<file path="src/rtl/axicb_rd_order_ctrl.sv">
// AR-path read-ordering controller: stalls same-ID reads toward a different slave until retired.
// Optional AXICB_RD_ORDER_CHECK_EN builds the unmatched R-last detector driving o_err.
module axicb_rd_order_ctrl #(
    parameter int AXI_ID_W = 8,
    parameter int SLV_NB   = 4,
    parameter int TRACK_NB = 4,
    parameter int CNT_W    = 4
) (
    input  logic                aclk,
    input  logic                srst,
    input  logic                i_arvalid,
    output logic                i_arready,
    input  logic [AXI_ID_W-1:0] i_arid,
    input  logic [SLV_NB-1:0]   i_artgt,
    output logic                o_arvalid,
    input  logic                o_arready,
    input  logic                i_rvalid,
    input  logic                i_rready,
    input  logic                i_rlast,
    input  logic [AXI_ID_W-1:0] i_rid,
    output logic                o_busy,
    output logic                o_full,
    output logic                o_err
);

    localparam logic [CNT_W-1:0] CNT_MAX = '1;
    localparam logic [CNT_W-1:0] CNT_ONE = CNT_W'(1);

    logic [TRACK_NB-1:0] ent_vld, ent_vld_nxt;
    logic [AXI_ID_W-1:0] ent_id     [TRACK_NB];
    logic [AXI_ID_W-1:0] ent_id_nxt [TRACK_NB];
    logic [SLV_NB-1:0]   ent_tgt    [TRACK_NB];
    logic [SLV_NB-1:0]   ent_tgt_nxt[TRACK_NB];
    logic [CNT_W-1:0]    ent_cnt    [TRACK_NB];
    logic [CNT_W-1:0]    ent_cnt_nxt[TRACK_NB];

    logic [TRACK_NB-1:0] hit_vec, rmatch_vec, free_sel;
    logic                free_found, hit, allow, ar_hs, r_ret;
    logic [SLV_NB-1:0]   hit_tgt;
    logic [CNT_W-1:0]    hit_cnt;

    always_comb begin
        hit_vec    = '0;
        rmatch_vec = '0;
        free_sel   = '0;
        free_found = 1'b0;
        hit_tgt    = '0;
        hit_cnt    = '0;
        for (int i = 0; i < TRACK_NB; i++) begin
            hit_vec[i]    = ent_vld[i] && (ent_id[i] == i_arid);
            rmatch_vec[i] = ent_vld[i] && (ent_id[i] == i_rid);
            if (hit_vec[i]) begin
                hit_tgt = hit_tgt | ent_tgt[i];
                hit_cnt = hit_cnt | ent_cnt[i];
            end
            // Lowest-index free slot, judged on current valids so a slot freed this cycle is skipped.
            if (!ent_vld[i] && !free_found) begin
                free_sel[i] = 1'b1;
                free_found  = 1'b1;
            end
        end
    end

    assign hit   = |hit_vec;
    assign allow = hit ? ((hit_tgt == i_artgt) && (hit_cnt != CNT_MAX)) : free_found;

    assign o_arvalid = i_arvalid & allow & ~srst;
    assign i_arready = o_arready & allow & ~srst;

    assign ar_hs = o_arvalid & o_arready;
    assign r_ret = i_rvalid & i_rready & i_rlast;

    always_comb begin
        ent_vld_nxt = ent_vld;
        for (int i = 0; i < TRACK_NB; i++) begin
            ent_id_nxt[i]  = ent_id[i];
            ent_tgt_nxt[i] = ent_tgt[i];
            ent_cnt_nxt[i] = ent_cnt[i];
            if (ar_hs && !hit && free_sel[i]) begin
                ent_vld_nxt[i] = 1'b1;
                ent_id_nxt[i]  = i_arid;
                ent_tgt_nxt[i] = i_artgt;
                ent_cnt_nxt[i] = CNT_ONE;
            end else if (ar_hs && hit_vec[i] && r_ret && rmatch_vec[i]) begin
                ent_cnt_nxt[i] = ent_cnt[i];
            end else if (ar_hs && hit_vec[i]) begin
                ent_cnt_nxt[i] = ent_cnt[i] + CNT_ONE;
            end else if (r_ret && rmatch_vec[i]) begin
                ent_cnt_nxt[i] = ent_cnt[i] - CNT_ONE;
                if (ent_cnt[i] == CNT_ONE) begin
                    ent_vld_nxt[i] = 1'b0;
                end
            end
        end
    end

    always_ff @(posedge aclk) begin
        if (srst) begin
            ent_vld <= '0;
            o_busy  <= 1'b0;
            o_full  <= 1'b0;
            for (int i = 0; i < TRACK_NB; i++) begin
                ent_id[i]  <= '0;
                ent_tgt[i] <= '0;
                ent_cnt[i] <= '0;
            end
        end else begin
            ent_vld <= ent_vld_nxt;
            o_busy  <= |ent_vld_nxt;
            o_full  <= &ent_vld_nxt;
            for (int i = 0; i < TRACK_NB; i++) begin
                ent_id[i]  <= ent_id_nxt[i];
                ent_tgt[i] <= ent_tgt_nxt[i];
                ent_cnt[i] <= ent_cnt_nxt[i];
            end
        end
    end

`ifdef AXICB_RD_ORDER_CHECK_EN
    logic err_q;

    always_ff @(posedge aclk) begin
        if (srst) begin
            err_q <= 1'b0;
        end else begin
            err_q <= r_ret && !(|rmatch_vec);
        end
    end

    assign o_err = err_q;
`else
    assign o_err = 1'b0;
`endif

endmodule

</file>
<file path="config.mk">
export PLATFORM = ihp-sg13g2
export DESIGN_NAME = axicb_rd_order_ctrl
export DESIGN_NICKNAME = d
export VERILOG_FILES = /design/src/rtl/axicb_rd_order_ctrl.sv
export SDC_FILE = /design/constraint.sdc
export NUM_CORES = 1
export LEC_CHECK = 0
export ABC_AREA = 1
export BUFFER_PORTS_ARGS = -buffer_cell sg13g2_buf_2
export CORE_AREA = 30 30 157 160
export CTS_CLUSTER_SIZE = 5
export DETAILED_ROUTE_END_ITERATION = 10
export DIE_AREA = 0 0 187 190
export GPL_TIMING_DRIVEN = 0
export PLACE_DENSITY_LB_ADDON = 0.2
export RECOVER_POWER = 100
export SYNTH_ARGS = -nofsm -noshare
export SYNTH_HDL_FRONTEND = slang
export SYNTH_SLANG_ARGS = --single-unit
</file>
<file path="constraint.sdc">
create_clock -name aclk -period 2.1 [get_ports aclk]
set_input_delay 0.105 -clock aclk [delete_from_list [all_inputs] [get_ports aclk]]
set_output_delay 0.105 -clock aclk [all_outputs]
set_load 0.05 [all_outputs]
</file>
# Word-level counts from Yosys, hierarchy flattened
# Memory sizes are Yosys's and may differ from the RTL's.
# Cells that the tools add are included.
[classes]
n_mux = 75
n_reduce_logical = 42
n_eq_ne = 14
n_addsub = 8
bitwise_logic = 26
[ops]
columns = ["op", "n"]
rows = [
  ["$mux W4", 36],
  ["$eq A8 B8 Y1", 8],
  ["$mux W8", 8],
  ["$logic_and A1 B1 Y1", 33],
  ["$mux W1", 31],
  ["$or A4 B4 Y4", 6],
  ["$add A4 B1 Y4 const B", 4],
  ["$eq A4 B1 Y1 const B", 4],
  ["$sub A4 B1 Y4 const B", 4],
  ["$or A1 B1 Y1", 12],
  ["$reduce_or A4 Y1", 2],
  ["$and A1 B1 Y1", 7],
  ["$logic_not A1 Y1", 6],
  ["$eq A4 B4 Y1", 1],
  ["$ne A4 B4 Y1 const B", 1],
  ["$reduce_and A4 Y1", 1],
  ["$not A1 Y1", 1],
]
[word_totals]
elab_cells = 171
regBits = 6
inputBits = 27
out_inout_bits = 5
mem_bits_rw = 64
n_memories = 3
[memory_table]
columns = ["name", "words", "width", "read_ports", "rd_clocked_by_memory_dff", "wr", "line_no", "text"]
rows = [
  ["ent_id", 4, 8, 4, 0, 4, "30", "logic [AXI_ID_W-1:0] ent_id [TRACK_NB];"],
  ["ent_cnt", 4, 4, 4, 0, 4, "34", "logic [CNT_W-1:0] ent_cnt [TRACK_NB];"],
  ["ent_tgt", 4, 4, 4, 0, 4, "32", "logic [SLV_NB-1:0] ent_tgt [TRACK_NB];"],
]

# Longest topological paths before layout
# Gate-level depths: netlist of the first run.
# An unclocked memory read counts as a cell.
[depth]
word_depth = 22
depth_mapped = 25
mapped_depth_nobuf = 23

# Worst setup path before layout of the first run
# No wires, ideal clock.
[synth_path]
kind = "register to register"
from = "memory ent_id[2][2]"
to = "register o_full"
arrival_time_ns = 1.737
slack_ns = 0.246
path_stages_with_launch = 24
setup_time_ns = 0.116
required_ns = 1.984
path_cell_list = "dfrbpq_1 > inv_2 > nand2_2 > inv_1 > nor2_2 > nand2_2 > nor2_2 > nand3_1 > nor2_2 > nor2_2 > nand3_1 > nand2_2 > nor2_2 > nand3_1 > nand2_2 > nand4_1 > buf_4 > nor2_2 > nand2_1 > buf_2 > inv_1 > nor2_1 > nor3_1 > and2_1"
[synth_lines]
columns = ["item", "line_no", "text"]
rows = [
  ["start: declaration", "30", ""],
  ["end signal: assignment", "110", "o_full <= &ent_vld_nxt;"],
  ["end: declaration", "22", "output logic o_full,"],
]

==> results.rst, run 1 <==
.. list-table::
   :header-rows: 1

   * - Metric
     - Value
   * - Worst-Skew Late Latency
     - 340 ps
   * - Flops & latches, synth
     - 70
   * - Worst setup EP type
     - flop
   * - Clock buffer count from CTS
     - 17
   * - Routed via count
     - 6,183
   * - Die extent in x
     - 187 µm
   * - Max Clk Rate
     - 0.419 GHz
   * - Hold EP
     - ent_cnt[0][1]
   * - Routed Antenna Nets
     - 0
   * - Beginning of the worst register-to-register path
     - ent_vld[0]
   * - Power Density
     - 245 nW/µm²
   * - Per-cell routed wire length
     - 28.5 µm
   * - Number of instances on the worst hold path
     - 4
   * - Total length of routed Metal4 wires
     - 3570 µm
   * - Worst hold start
     - srst
   * - Run status
     - complete, but fails checks
   * - Core Footprint
     - 16,300 µm²
   * - Total congestion overflow
     - 0
   * - Antenna Cells
     - 0
   * - Leakage
     - 330 nW
   * - Worst-case setup margin in the final layout
     - -288 ps
   * - Maximum number of buffers from clock root to sink
     - 2
   * - Setup slack of the most critical reg-to-reg path
     - -290 ps
   * - Number of global-route vias before repair
     - 5,528
   * - Sequential cell area fraction in the yosys report
     - 0.363
   * - Port Buffers
     - 18
   * - # H-tree levels
     - 4
   * - Slew at the pin closest to its max-slew limit
     - 438 ps
   * - Violated checks
     - max-fanout violations, negative setup slack
   * - Critical Path Fanout Max
     - 8
   * - Overall die height
     - 190 µm
   * - Number of max-capacitance violations reported
     - 0
   * - Fraction of final layout cells sized beyond drive strength 1
     - 0.290
   * - Yosys warning count
     - 1
   * - Total die area
     - 35,500 µm²
   * - Clock share of power
     - 0.315
   * - Detailed-route wire length
     - 27,600 µm
   * - Max-fanout violation count
     - 1
   * - Hold Vio Cnt, Final
     - 0
   * - Post-Synthesis Cell Area
     - 9440 µm²
   * - Vias per Instance
     - 6.37
   * - Path type of the worst min-delay path
     - in -> reg
   * - Launching element type of the critical path
     - flop
   * - Register share of total power
     - 0.586
   * - Total Neg Setup Slack
     - -11,360 ps
   * - Final RePlAce weighted congestion
     - 0.579
   * - Crit Reg-Reg Endpoint
     - ent_tgt[2][1]
   * - Average cell area after synthesis
     - 12.6 µm²
   * - Global-route total usage across every layer
     - 0.0930
   * - Largest net degree at the start of global routing
     - 17
   * - TritonCTS clock tree
     - built
   * - Sink Count
     - 70
   * - Gate Count Post-Synth
     - 746
   * - Layout net count
     - 989
   * - Metal2 wire length
     - 12,800 µm
   * - Clock transition at path regs
     - 30 ps
   * - Final standard cell utilization of the core
     - 0.786
   * - Final Skew
     - 9.49 ps
   * - Tap cell count
     - 0
   * - Root Buffer
     - buf_4
   * - Initial Util
     - 0.579
   * - Hpwl dp
     - 18,000 µm
   * - Peak supply drop
     - 4540 µV
   * - Final Cycle Share
     - 1.14
   * - Commonest non-fill, non-tap cells in the layout
     - 90 x nor2_1, 76 x inv_1, 75 x nand2_1, 74 x buf_1, 70 x tiehi
   * - First-pass GRT wire length
     - 37,200 µm
   * - Worst setup path class
     - reg -> reg
   * - Reported net switching power
     - 0.598 mW
   * - Required time of the critical path
     - 2300 ps
   * - Top FF cell, synth
     - dfrbpq_1
   * - Number of antenna violations at the first check in global routing
     - 0
   * - Final critical path time including I/O delays and setup
     - 2390 ps
   * - Iteration-0 DRC Markers
     - 568
   * - Most common cell after layout, fill and taps aside
     - nor2_1
   * - Count of cells along the worst register-to-register path
     - 21
   * - Combinational share of power
     - 0.100
   * - Row count
     - 34
   * - Cell internal pwr
     - 2.54 mW
   * - First-pass DRT Iterations
     - 4
   * - Area growth from synthesis to layout
     - 35.7%
   * - Setup Viol. Count Final
     - 69
   * - Net switching share of the total power
     - 0.190
   * - Library cells used by synthesis
     - 33
   * - Setup repair after global routing missed its margin
     - yes
   * - Arrival time at the worst endpoint
     - 2590 ps
   * - Number of max-slew violations in the final report
     - 0
   * - Routed length on Metal3
     - 11,100 µm
   * - Post-route DRC
     - 0
   * - Total Power Consumption
     - 3.14 mW
   * - # IOs
     - 32
   * - Remaining max-slew budget at the tightest pin
     - 0.825
Yosys cell counts (11+ instances only):
cell      instances  area (µm²)
inv_1            87         474
nor2_2           15         163
nor4_1           14         152
nand3_1          28         254
a21oi_1          70         635
xnor2_1          26         377
o21ai_1          64         581
nor3_1           34         308
nor2_1          109         791
nand2_2          13         142
buf_1            15         109
dfrbpq_1         70        3430
nand4_1          11         120
nand2_1         105         762
power groups by stage:
stage / sequential, mW / combinational [mW] / clock [mW]
after CTS: 1.84 / 0.269 / 0.994
after detailed placement: 1.85 / 0.243 / 0
after floorplan: 1.85 / 0.168 / 0
final: 1.84 / 0.313 / 0.989
after global placement: 1.85 / 0.229 / 0
after global routing: 1.84 / 0.332 / 1.04
logic make-up (layout without fill, tap and decap cells):
| group | count (synthesis) | after routing | share of synthesized area |
|---|---|---|---|
| AND/OR/NAND/NOR | 362 | 362 | 0.323 |
| AO/OA/AOI/OAI | 142 | 142 | 0.141 |
| buffers and inverters | 135 | 290 | 0.117 |
| flip-flops | 70 | 70 | 0.363 |
| XOR/XNOR | 35 | 35 | 0.0538 |
| other | 2 | 71 | 0.00154 |
cell type report:
type	instances	area, µm²
sequential	70	3470
multi-input combinational	539	5320
fill	637	3480
tie	71	515
clock inverter	10	54.4
timing repair buffer	128	1720
clock buffer	17	392
buffer	38	706
inverter	97	631
metal layers:
metal	up-vias	part of all wire	track usage
Metal5	-	0.0060	0
Metal4	22	0.13	0.0111
Metal2	2775	0.46	0.221
Metal1	2839	-	-
Metal3	547	0.40	0.148
through the flow:
stage          worst slack, ps  area [µm²]  instances  hold WS (ps)
2_1_floorplan              246        9940        815           246
3_3_place_gp              -311       10100        833           282
3_5_place_dp              -723       10300        855           286
4_1_cts                  -21.6       11700        930          6.00
5_1_grt                   -447       12800        970          8.16
6_report                  -288       12800        970          20.8
worst max-delay path by stage:
stage | from | endpoint
5_1_grt | ent_id[0][3] | ent_tgt[2][1]
3_5_place_dp | i_arid[2] | ent_tgt[2][1]
4_1_cts | ent_id[2][6] | ent_tgt[2][1]
2_1_floorplan | ent_id[2][2] | o_full
3_3_place_gp | ent_vld[1] | ent_tgt[2][1]
6_report | ent_vld[0] | ent_tgt[2][1]
registers in the layout, indices dropped and copies added, names as in the netlist:
signal   flops
o_full       1
o_busy       1
ent_vld      4
ent_tgt     16
ent_cnt     16
ent_id      32
worst max-delay path, cell delays in order, from the launching register on:
cell and delay [ps]:
dfrbpq_1 250, o21ai_1 90, nor2_1 80, nand2b_1 80, buf_4 90, buf_8 90, nor3_1 150, nor2_2 90
nand3_1 60, nand2_2 60, nor2_2 70, nand3_1 140, nand2_2 70, nand4_1 140, buf_4 140, nor2_2 110
nand2_2 70, buf_8 100, buf_16 80, buf_16 70, o21ai_1 140, a21oi_1 80
repair_timing:
| item | 4_1_cts | 5_1_grt |
|---|---|---|
| setup buffers | 39 | 44 |
| endpoints found under the setup margin | 72 | 72 |
| hold buffers | 10 | 0 |
| endpoints found under the hold margin | 19 | 0 |
| pin swaps | 31 | 65 |
| gates resized for setup | 113 | 119 |
Power figures use the tool's default switching activity.
==> inputs of run 2 (changes only) <==
--- a/config.mk
+++ b/config.mk
@@ -6,7 +6,7 @@
 export NUM_CORES = 1
 export LEC_CHECK = 0
 export ABC_AREA = 1
-export BUFFER_PORTS_ARGS = -buffer_cell sg13g2_buf_2
+export BUFFER_PORTS_ARGS = -buffer_cell sg13g2_buf_4
 export CORE_AREA = 30 30 157 160
 export CTS_CLUSTER_SIZE = 5
 export DETAILED_ROUTE_END_ITERATION = 10
==> results.rst, run 2 (synthesized netlist as in run 1, its figures left out) <==
.. list-table::
   :header-rows: 1

   * - Metric
     - Value
   * - Setup Viol. Count Final
     - 57 (was 69)
   * - Hold Vio Cnt, Final
     - 0 (unchanged)
   * - Critical Path Fanout Max
     - 8 (unchanged)
   * - Iteration-0 DRC Markers
     - 542 (was 568)
   * - Final RePlAce weighted congestion
     - 0.577 (was 0.579)
   * - Clock transition at path regs
     - 40 ps (was 30 ps)
   * - Arrival time at the worst endpoint
     - 2520 ps (was 2590 ps)
   * - First-pass GRT wire length
     - 36,800 µm (was 37,200 µm)
   * - Post-route DRC
     - 0 (unchanged)
   * - Hold EP
     - ent_cnt[0][1] (unchanged)
   * - Clock buffer count from CTS
     - 17 (unchanged)
   * - Multi-input combinational cell area
     - 5150 µm² (was 5320 µm²)
   * - Clock share of power
     - 0.316 (was 0.315)
   * - Placement Cell Area
     - 10,400 µm² (was 10,300 µm²)
   * - Reg area
     - 3470 µm² (about the same)
   * - Maximum number of buffers from clock root to sink
     - 2 (unchanged)
   * - Number of instances on the worst hold path
     - 4 (unchanged)
   * - Most common cell after layout, fill and taps aside
     - nor2_1 (unchanged)
   * - Core Footprint
     - 16,300 µm² (unchanged)
   * - Path type of the worst min-delay path
     - in -> reg (unchanged)
   * - Hold slack final
     - 21.8 ps (was 20.8 ps)
   * - Worst-case setup margin in the final layout
     - -213 ps (was -288 ps)
   * - Register share of total power
     - 0.582 (was 0.586)
   * - Layout net count
     - 977 (was 989)
   * - Final Cycle Share
     - 1.10 (was 1.14)
   * - Number of cells after detailed placement
     - 855 (unchanged)
   * - Routed Antenna Nets
     - 0 (unchanged)
   * - Port Buffers
     - 18 (unchanged)
   * - Commonest non-fill, non-tap cells in the layout
     - 96 x nor2_1, 94 x nand2_1, 81 x inv_1, 70 x tiehi, 67 x buf_1 (was 90 x nor2_1, 76 x inv_1, 75 x nand2_1, 74 x buf_1, 70 x tiehi)
   * - Cell internal pwr
     - 2.55 mW (was 2.54 mW)
   * - Family of cells with the greatest summed delay on the critical path
     - simple AND/OR/NAND/NOR gates (unchanged)
   * - Setup slack of the most critical reg-to-reg path
     - -210 ps (was -290 ps)
   * - Peak supply drop
     - 6770 µV (was 4540 µV)
   * - Worst setup EP type
     - flop (unchanged)
   * - Count of cells along the worst register-to-register path
     - 23 (was 21)
   * - Finished Cell Area
     - 12,500 µm² (was 12,800 µm²)
   * - Setup repair after global routing missed its margin
     - yes (unchanged)
   * - Detailed-route wire length
     - 26,800 µm (was 27,600 µm)
   * - Final critical path time including I/O delays and setup
     - 2310 ps (was 2390 ps)
   * - Number of fill cells
     - 627 (was 637)
   * - Antenna Cells
     - 0 (unchanged)
   * - List of cells traversed by the critical path
     - inv_4 -> nand2_2 -> buf_1 -> nand3_1 -> nor2_1 -> nand3_1 -> buf_4 -> nor2_1 -> nor2_2 -> nand3_1 -> nand2_2 -> nor2_2 -> nand3_1 -> nand2_2 -> nand4_1 -> buf_4 -> nor2_2 -> nand2_2 -> buf_8 -> buf_16 -> buf_16 -> o21ai_1 -> a21oi_1 (was o21ai_1 -> nor2_1 -> nand2b_1 -> buf_4 -> buf_8 -> nor3_1 -> nor2_2 -> nand3_1 -> nand2_2 -> nor2_2 -> nand3_1 -> nand2_2 -> nand4_1 -> buf_4 -> nor2_2 -> nand2_2 -> buf_8 -> buf_16 -> buf_16 -> o21ai_1 -> a21oi_1)
   * - Biggest register
     - ent_id (unchanged)
   * - Max Clk Rate
     - 0.432 GHz (was 0.419 GHz)
   * - First-pass DRT Iterations
     - 5 (was 4)
   * - TritonCTS clock tree
     - built (unchanged)
   * - Slowest cell on the critical path
     - dfrbpq_2 (was dfrbpq_1)
   * - Total congestion overflow
     - 0 (unchanged)
   * - Worst path bufs/invs
     - 7 (was 6)
   * - Remaining max-slew budget at the tightest pin
     - 0.842 (was 0.825)
   * - Required time of the critical path
     - 2300 ps (about the same)
   * - Number of max-capacitance violations reported
     - 0 (unchanged)
   * - Launching element type of the critical path
     - flop (unchanged)
   * - Crit Reg-Reg Endpoint
     - ent_id[0][4] (was ent_tgt[2][1])
   * - Logic depth of the worst setup path including buffers
     - 23 (was 21)
   * - Initial Util
     - 0.579 (unchanged)
   * - Run status
     - complete, but fails checks (unchanged)
   * - Row count
     - 34 (unchanged)
   * - # H-tree levels
     - 4 (unchanged)
   * - Overall die height
     - 190 µm (unchanged)
   * - Tap cell count
     - 0 (unchanged)
   * - Leakage
     - 347 nW (was 330 nW)
   * - Final standard cell count with taps included and fillers excluded
     - 958 (was 970)
   * - Leading registers by flop count
     - ent_id: 32 flops, ent_cnt: 16 flops, ent_tgt: 16 flops (unchanged)
   * - Number of antenna violations at the first check in global routing
     - 0 (unchanged)
   * - Net switching share of the total power
     - 0.192 (was 0.190)
   * - # IOs
     - 32 (unchanged)
   * - Routed via count
     - 6,133 (was 6,183)
   * - Global-route total usage across every layer
     - 0.0917 (was 0.0930)
   * - Number of max-slew violations in the final report
     - 0 (unchanged)
   * - Area growth from synthesis to layout
     - 32.7% (was 35.7%)
   * - Per-cell routed wire length
     - 28.0 µm (was 28.5 µm)
   * - Sink Count
     - 70 (unchanged)
   * - Slew at the pin closest to its max-slew limit
     - 396 ps (was 438 ps)
   * - Die extent in x
     - 187 µm (unchanged)
   * - Number of flip-flops in the largest register
     - 32 (unchanged)
   * - Combinational share of power
     - 0.102 (was 0.100)
   * - Vias per Instance
     - 6.40 (was 6.37)
   * - Max-fanout violation count
     - 1 (unchanged)
   * - Violated checks
     - max-fanout violations, negative setup slack (unchanged)
   * - Worst-Skew Late Latency
     - 340 ps (about the same)
   * - Largest stage delay on the critical path
     - 210 ps (was 250 ps)
   * - Worst hold start
     - srst (unchanged)
   * - Number of global-route vias before repair
     - 5,426 (was 5,528)
   * - Total die area
     - 35,500 µm² (unchanged)
   * - Worst setup timing slack at the placement stage
     - -749 ps (was -723 ps)
   * - Fraction of final layout cells sized beyond drive strength 1
     - 0.238 (was 0.290)
   * - Root Buffer
     - buf_4 (unchanged)
   * - Final Skew
     - 5.72 ps (was 9.49 ps)
   * - Beginning of the worst register-to-register path
     - ent_id[2][2] (was ent_vld[0])
   * - Largest net degree at the start of global routing
     - 17 (unchanged)
   * - Hpwl dp
     - 18,200 µm (was 18,000 µm)
   * - Final standard cell utilization of the core
     - 0.769 (was 0.786)
   * - Power Density
     - 252 nW/µm² (was 245 nW/µm²)
   * - Reported net switching power
     - 0.608 mW (was 0.598 mW)
   * - Worst setup path class
     - reg -> reg (unchanged)
[run 2: cell count changes in the layout (fill, tap and decap cells not counted), moves of 6 or more]
| cell | previous run | this run |
|---|---|---|
| buf_1 | 74 | 67 |
| nor2_2 | 34 | 28 |
| nor2_1 | 90 | 96 |
| buf_4 | 12 | 27 |
| nand2_1 | 75 | 94 |
| buf_2 | 27 | 10 |
| nand2_2 | 43 | 24 |
[run 2: repair_timing]
action                     CTS  global route
hold buffers                13             0
setup endpoints to repair   72            72
setup buffers               29            36
pin swaps                   16            30
resized for setup           73            98
hold endpoints to repair    25             0
[run 2: worst max-delay path by stage]
| stage | start | endpoint | slack (ps) |
|---|---|---|---|
| after floorplan | ent_id[2][2] | o_full | 250 |
| after global placement | ent_vld[1] | ent_tgt[2][1] | -300 |
| after detailed placement | i_arid[2] | ent_tgt[2][1] | -750 |
| after CTS | ent_id[1][7] | ent_cnt[2][0] | -40 |
| after global routing | ent_id[3][0] | ent_tgt[0][0] | -330 |
| final | ent_id[2][2] | ent_id[0][4] | -210 |
[run 2: layer usage]
metal   global-route usage  up-vias  routed length (µm)
Metal1                   -     2817                   -
Metal2               0.219     2778               12500
Metal3               0.142      519               11000
Metal4              0.0147       19                3290
Metal5                   0        -                  68
[run 2: worst min-delay path, stage by stage]
cell,delay (ps)
buf_4,100
nor2_2,50
o21ai_1,40
nor2b_1,30
[run 2: per-stage QoR]
stage | power (mW) | setup TNS [ps]
detailed placement | 2.10 | -38840
CTS | 3.11 | -260
global route | 3.23 | -14310
floorplan | 2.02 | 0
finish | 3.16 | -5450
global placement | 2.09 | -14310
[run 2: cell type report]
class | instances | share of cell area
multi-input combinational | 539 | 0.411
sequential | 70 | 0.277
timing repair buffer | 116 | 0.130
buffer | 38 | 0.0556
inverter | 97 | 0.0497
tie | 71 | 0.0411
clock buffer | 17 | 0.0313
clock inverter | 10 | 0.00435
[run 2: power by group through the flow]
| stage | clock [mW] | sequential [mW] | combinational (mW) |
|---|---|---|---|
| 2_1_floorplan | 0 | 1.85 | 0.168 |
| 5_1_grt | 1.05 | 1.84 | 0.343 |
| 4_1_cts | 0.999 | 1.84 | 0.273 |
| 3_5_place_dp | 0 | 1.85 | 0.251 |
| 6_report | 0.999 | 1.84 | 0.323 |
| 3_3_place_gp | 0 | 1.85 | 0.236 |
==> inputs of run 3 (changes only) <==
--- a/config.mk
+++ b/config.mk
@@ -12,7 +12,7 @@
 export DETAILED_ROUTE_END_ITERATION = 10
 export DIE_AREA = 0 0 187 190
 export GPL_TIMING_DRIVEN = 0
-export PLACE_DENSITY_LB_ADDON = 0.2
+export PLACE_DENSITY = 0.83
 export RECOVER_POWER = 100
 export SYNTH_ARGS = -nofsm -noshare
 export SYNTH_HDL_FRONTEND = slang
==> constraint.sdc (replaced) <==
create_clock -name aclk -period 2.1 [get_ports aclk]
set_input_delay 0.105 -clock aclk [delete_from_list [all_inputs] [get_ports aclk]]
set_output_delay 0.105 -clock aclk [all_outputs]
set_load 0.005 [all_outputs]
==> results.rst, run 3 (synthesized netlist as in run 1, its figures left out) <==
.. list-table::
   :header-rows: 1

   * - Metric
     - Value
   * - Run status
     - complete, but fails checks (unchanged)
   * - Violated checks
     - max-fanout violations, negative setup slack (unchanged)
   * - Worst-Skew Late Latency
     - 340 ps (about the same)
   * - Vias per Instance
     - 6.85 (was 6.40)
   * - Final critical path time including I/O delays and setup
     - 2490 ps (was 2310 ps)
   * - Number of instances on the worst hold path
     - 4 (unchanged)
   * - Max-fanout violation count
     - 1 (unchanged)
   * - Reg area
     - 3480 µm² (was 3470 µm²)
   * - Hpwl dp
     - 18,100 µm (was 18,200 µm)
   * - Worst setup EP type
     - flop (unchanged)
   * - Initial Util
     - 0.579 (unchanged)
   * - Global-route total usage across every layer
     - 0.0937 (was 0.0917)
   * - Leading registers by flop count
     - ent_id: 32 flops, ent_cnt: 16 flops, ent_tgt: 16 flops (unchanged)
   * - Placement Cell Area
     - 10,400 µm² (unchanged)
   * - Setup Viol. Count Final
     - 72 (was 57)
   * - Die extent in x
     - 187 µm (unchanged)
   * - Iteration-0 DRC Markers
     - 791 (was 542)
   * - # H-tree levels
     - 4 (unchanged)
   * - First-pass DRT Iterations
     - 5 (unchanged)
   * - TritonCTS clock tree
     - built (unchanged)
   * - Antenna Cells
     - 0 (unchanged)
   * - Leakage
     - 330 nW (was 347 nW)
   * - Per-cell routed wire length
     - 31.2 µm (was 28.0 µm)
   * - Final Cycle Share
     - 1.18 (was 1.10)
   * - Slew at the pin closest to its max-slew limit
     - 347 ps (was 396 ps)
   * - Number of flip-flops in the largest register
     - 32 (unchanged)
   * - Number of max-slew violations in the final report
     - 0 (unchanged)
   * - Multi-input combinational cell area
     - 5220 µm² (was 5150 µm²)
   * - Total die area
     - 35,500 µm² (unchanged)
   * - Setup repair after global routing missed its margin
     - yes (unchanged)
   * - Area growth from synthesis to layout
     - 35.8% (was 32.7%)
   * - Hold slack final
     - 19.8 ps (was 21.8 ps)
   * - Biggest register
     - ent_id (unchanged)
   * - Path type of the worst min-delay path
     - in -> reg (unchanged)
   * - Post-route DRC
     - 0 (unchanged)
   * - Max Clk Rate
     - 0.402 GHz (was 0.432 GHz)
   * - Detailed-route wire length
     - 30,500 µm (was 26,800 µm)
   * - Layout net count
     - 994 (was 977)
   * - Maximum number of buffers from clock root to sink
     - 2 (unchanged)
   * - Worst-case setup margin in the final layout
     - -386 ps (was -213 ps)
   * - Root Buffer
     - buf_4 (unchanged)
   * - Port Buffers
     - 18 (unchanged)
   * - Tap cell count
     - 0 (unchanged)
   * - Worst setup path class
     - reg -> reg (unchanged)
   * - Number of fill cells
     - 629 (was 627)
   * - Number of global-route vias before repair
     - 5,600 (was 5,426)
   * - Finished Cell Area
     - 12,800 µm² (was 12,500 µm²)
   * - Overall die height
     - 190 µm (unchanged)
   * - # IOs
     - 32 (unchanged)
   * - Total congestion overflow
     - 0 (unchanged)
   * - Number of antenna violations at the first check in global routing
     - 0 (unchanged)
   * - Core Footprint
     - 16,300 µm² (unchanged)
   * - Remaining max-slew budget at the tightest pin
     - 0.862 (was 0.842)
   * - Most common cell after layout, fill and taps aside
     - nor2_1 (unchanged)
   * - Routed via count
     - 6,679 (was 6,133)
   * - Routed Antenna Nets
     - 0 (unchanged)
   * - Critical Path Fanout Max
     - 8 (unchanged)
   * - Launching element type of the critical path
     - flop (unchanged)
   * - Worst setup timing slack at the placement stage
     - -641 ps (was -749 ps)
   * - Required time of the critical path
     - 2290 ps (was 2300 ps)
   * - Final RePlAce weighted congestion
     - 0.544 (was 0.577)
   * - Power Density
     - 249 nW/µm² (was 252 nW/µm²)
   * - Final Skew
     - 7.18 ps (was 5.72 ps)
   * - Number of max-capacitance violations reported
     - 0 (unchanged)
   * - Total Power Consumption
     - 3.19 mW (was 3.16 mW)
   * - Clock buffer count from CTS
     - 17 (unchanged)
   * - Count of cells along the worst register-to-register path
     - 25 (was 23)
   * - Fraction of final layout cells sized beyond drive strength 1
     - 0.264 (was 0.238)
   * - Arrival time at the worst endpoint
     - 2680 ps (was 2520 ps)
   * - Clock transition at path regs
     - 40 ps (about the same)
   * - Largest net degree at the start of global routing
     - 17 (unchanged)
   * - First-pass GRT wire length
     - 37,800 µm (was 36,800 µm)
   * - Commonest non-fill, non-tap cells in the layout
     - 94 x nor2_1, 83 x nand2_1, 80 x inv_1, 76 x buf_1, 70 x tiehi (was 96 x nor2_1, 94 x nand2_1, 81 x inv_1, 70 x tiehi, 67 x buf_1)
   * - Row count
     - 34 (unchanged)
   * - Hold Vio Cnt, Final
     - 0 (unchanged)
   * - Peak supply drop
     - 9500 µV (was 6770 µV)
   * - Sink Count
     - 70 (unchanged)
## run 3: metrics by stage
stage                util  instances  TNS (ps)
floorplan               -        815         0
global placement    0.626        833    -10890
detailed placement  0.636        855    -35040
CTS                 0.709        926     -3.43
global route        0.787        975    -22660
finish              0.787        975    -16650
## run 3: critical path, cell delays in order (launching register included)
cell and delay (ps):
dfrbpq_2 200, inv_2 60, nand2_2 90, inv_1 70, nor2_1 50, nand2_1 60, nor2_1 50, nand3_1 40
buf_4 110, nor2b_1 40, nor2_1 140, nand2_1 100, nand2_1 60, nor2_1 40, nor2_1 60, nand3_1 140
nand2_2 70, nand4_1 120, buf_4 120, nor2_2 110, nand2_2 80, buf_8 110, buf_16 80, buf_16 70
o21ai_1 140, a21oi_1 130
## run 3: final cells by class
type / count / share of cell area
multi-input cells: 539 / 0.408
flip-flops and latches: 70 / 0.271
repair buffers: 133 / 0.141
plain buffers: 38 / 0.0565
inverters: 97 / 0.0481
tie cells: 71 / 0.0402
clock buffers: 17 / 0.0306
clock inverters: 10 / 0.00425
## run 3: timing repair
action	CTS	global route
hold endpoints to repair	26	0
endpoints found under the setup margin	72	72
hold buffers	13	0
pin swaps	18	51
setup buffers	31	51
resized for setup	61	138
## run 3: final timing paths
path	start	endpoint	slack [ps]
max	ent_id[2][6]	ent_tgt[2][2]	-390
min	srst	ent_cnt[0][3]	20
max reg2reg	ent_id[2][6]	ent_tgt[2][2]	-390
min reg2reg	ent_tgt[1][3]	ent_tgt[1][3]	300
## run 3: per-layer routing
| metal | wire, µm | part of all wire | global-route usage |
|---|---|---|---|
| Metal3 | 11200 | 0.37 | 0.142 |
| Metal4 | 5730 | 0.19 | 0.0172 |
| Metal2 | 13000 | 0.43 | 0.225 |
| Metal5 | 550 | 0.018 | 0 |
## run 3: report_power, final
group	switching, mW	internal (mW)	total, mW
combinational	0.194	0.135	0.330
clock	0.430	0.589	1.02
sequential	0.0105	1.83	1.84
total	0.634	2.55	3.19
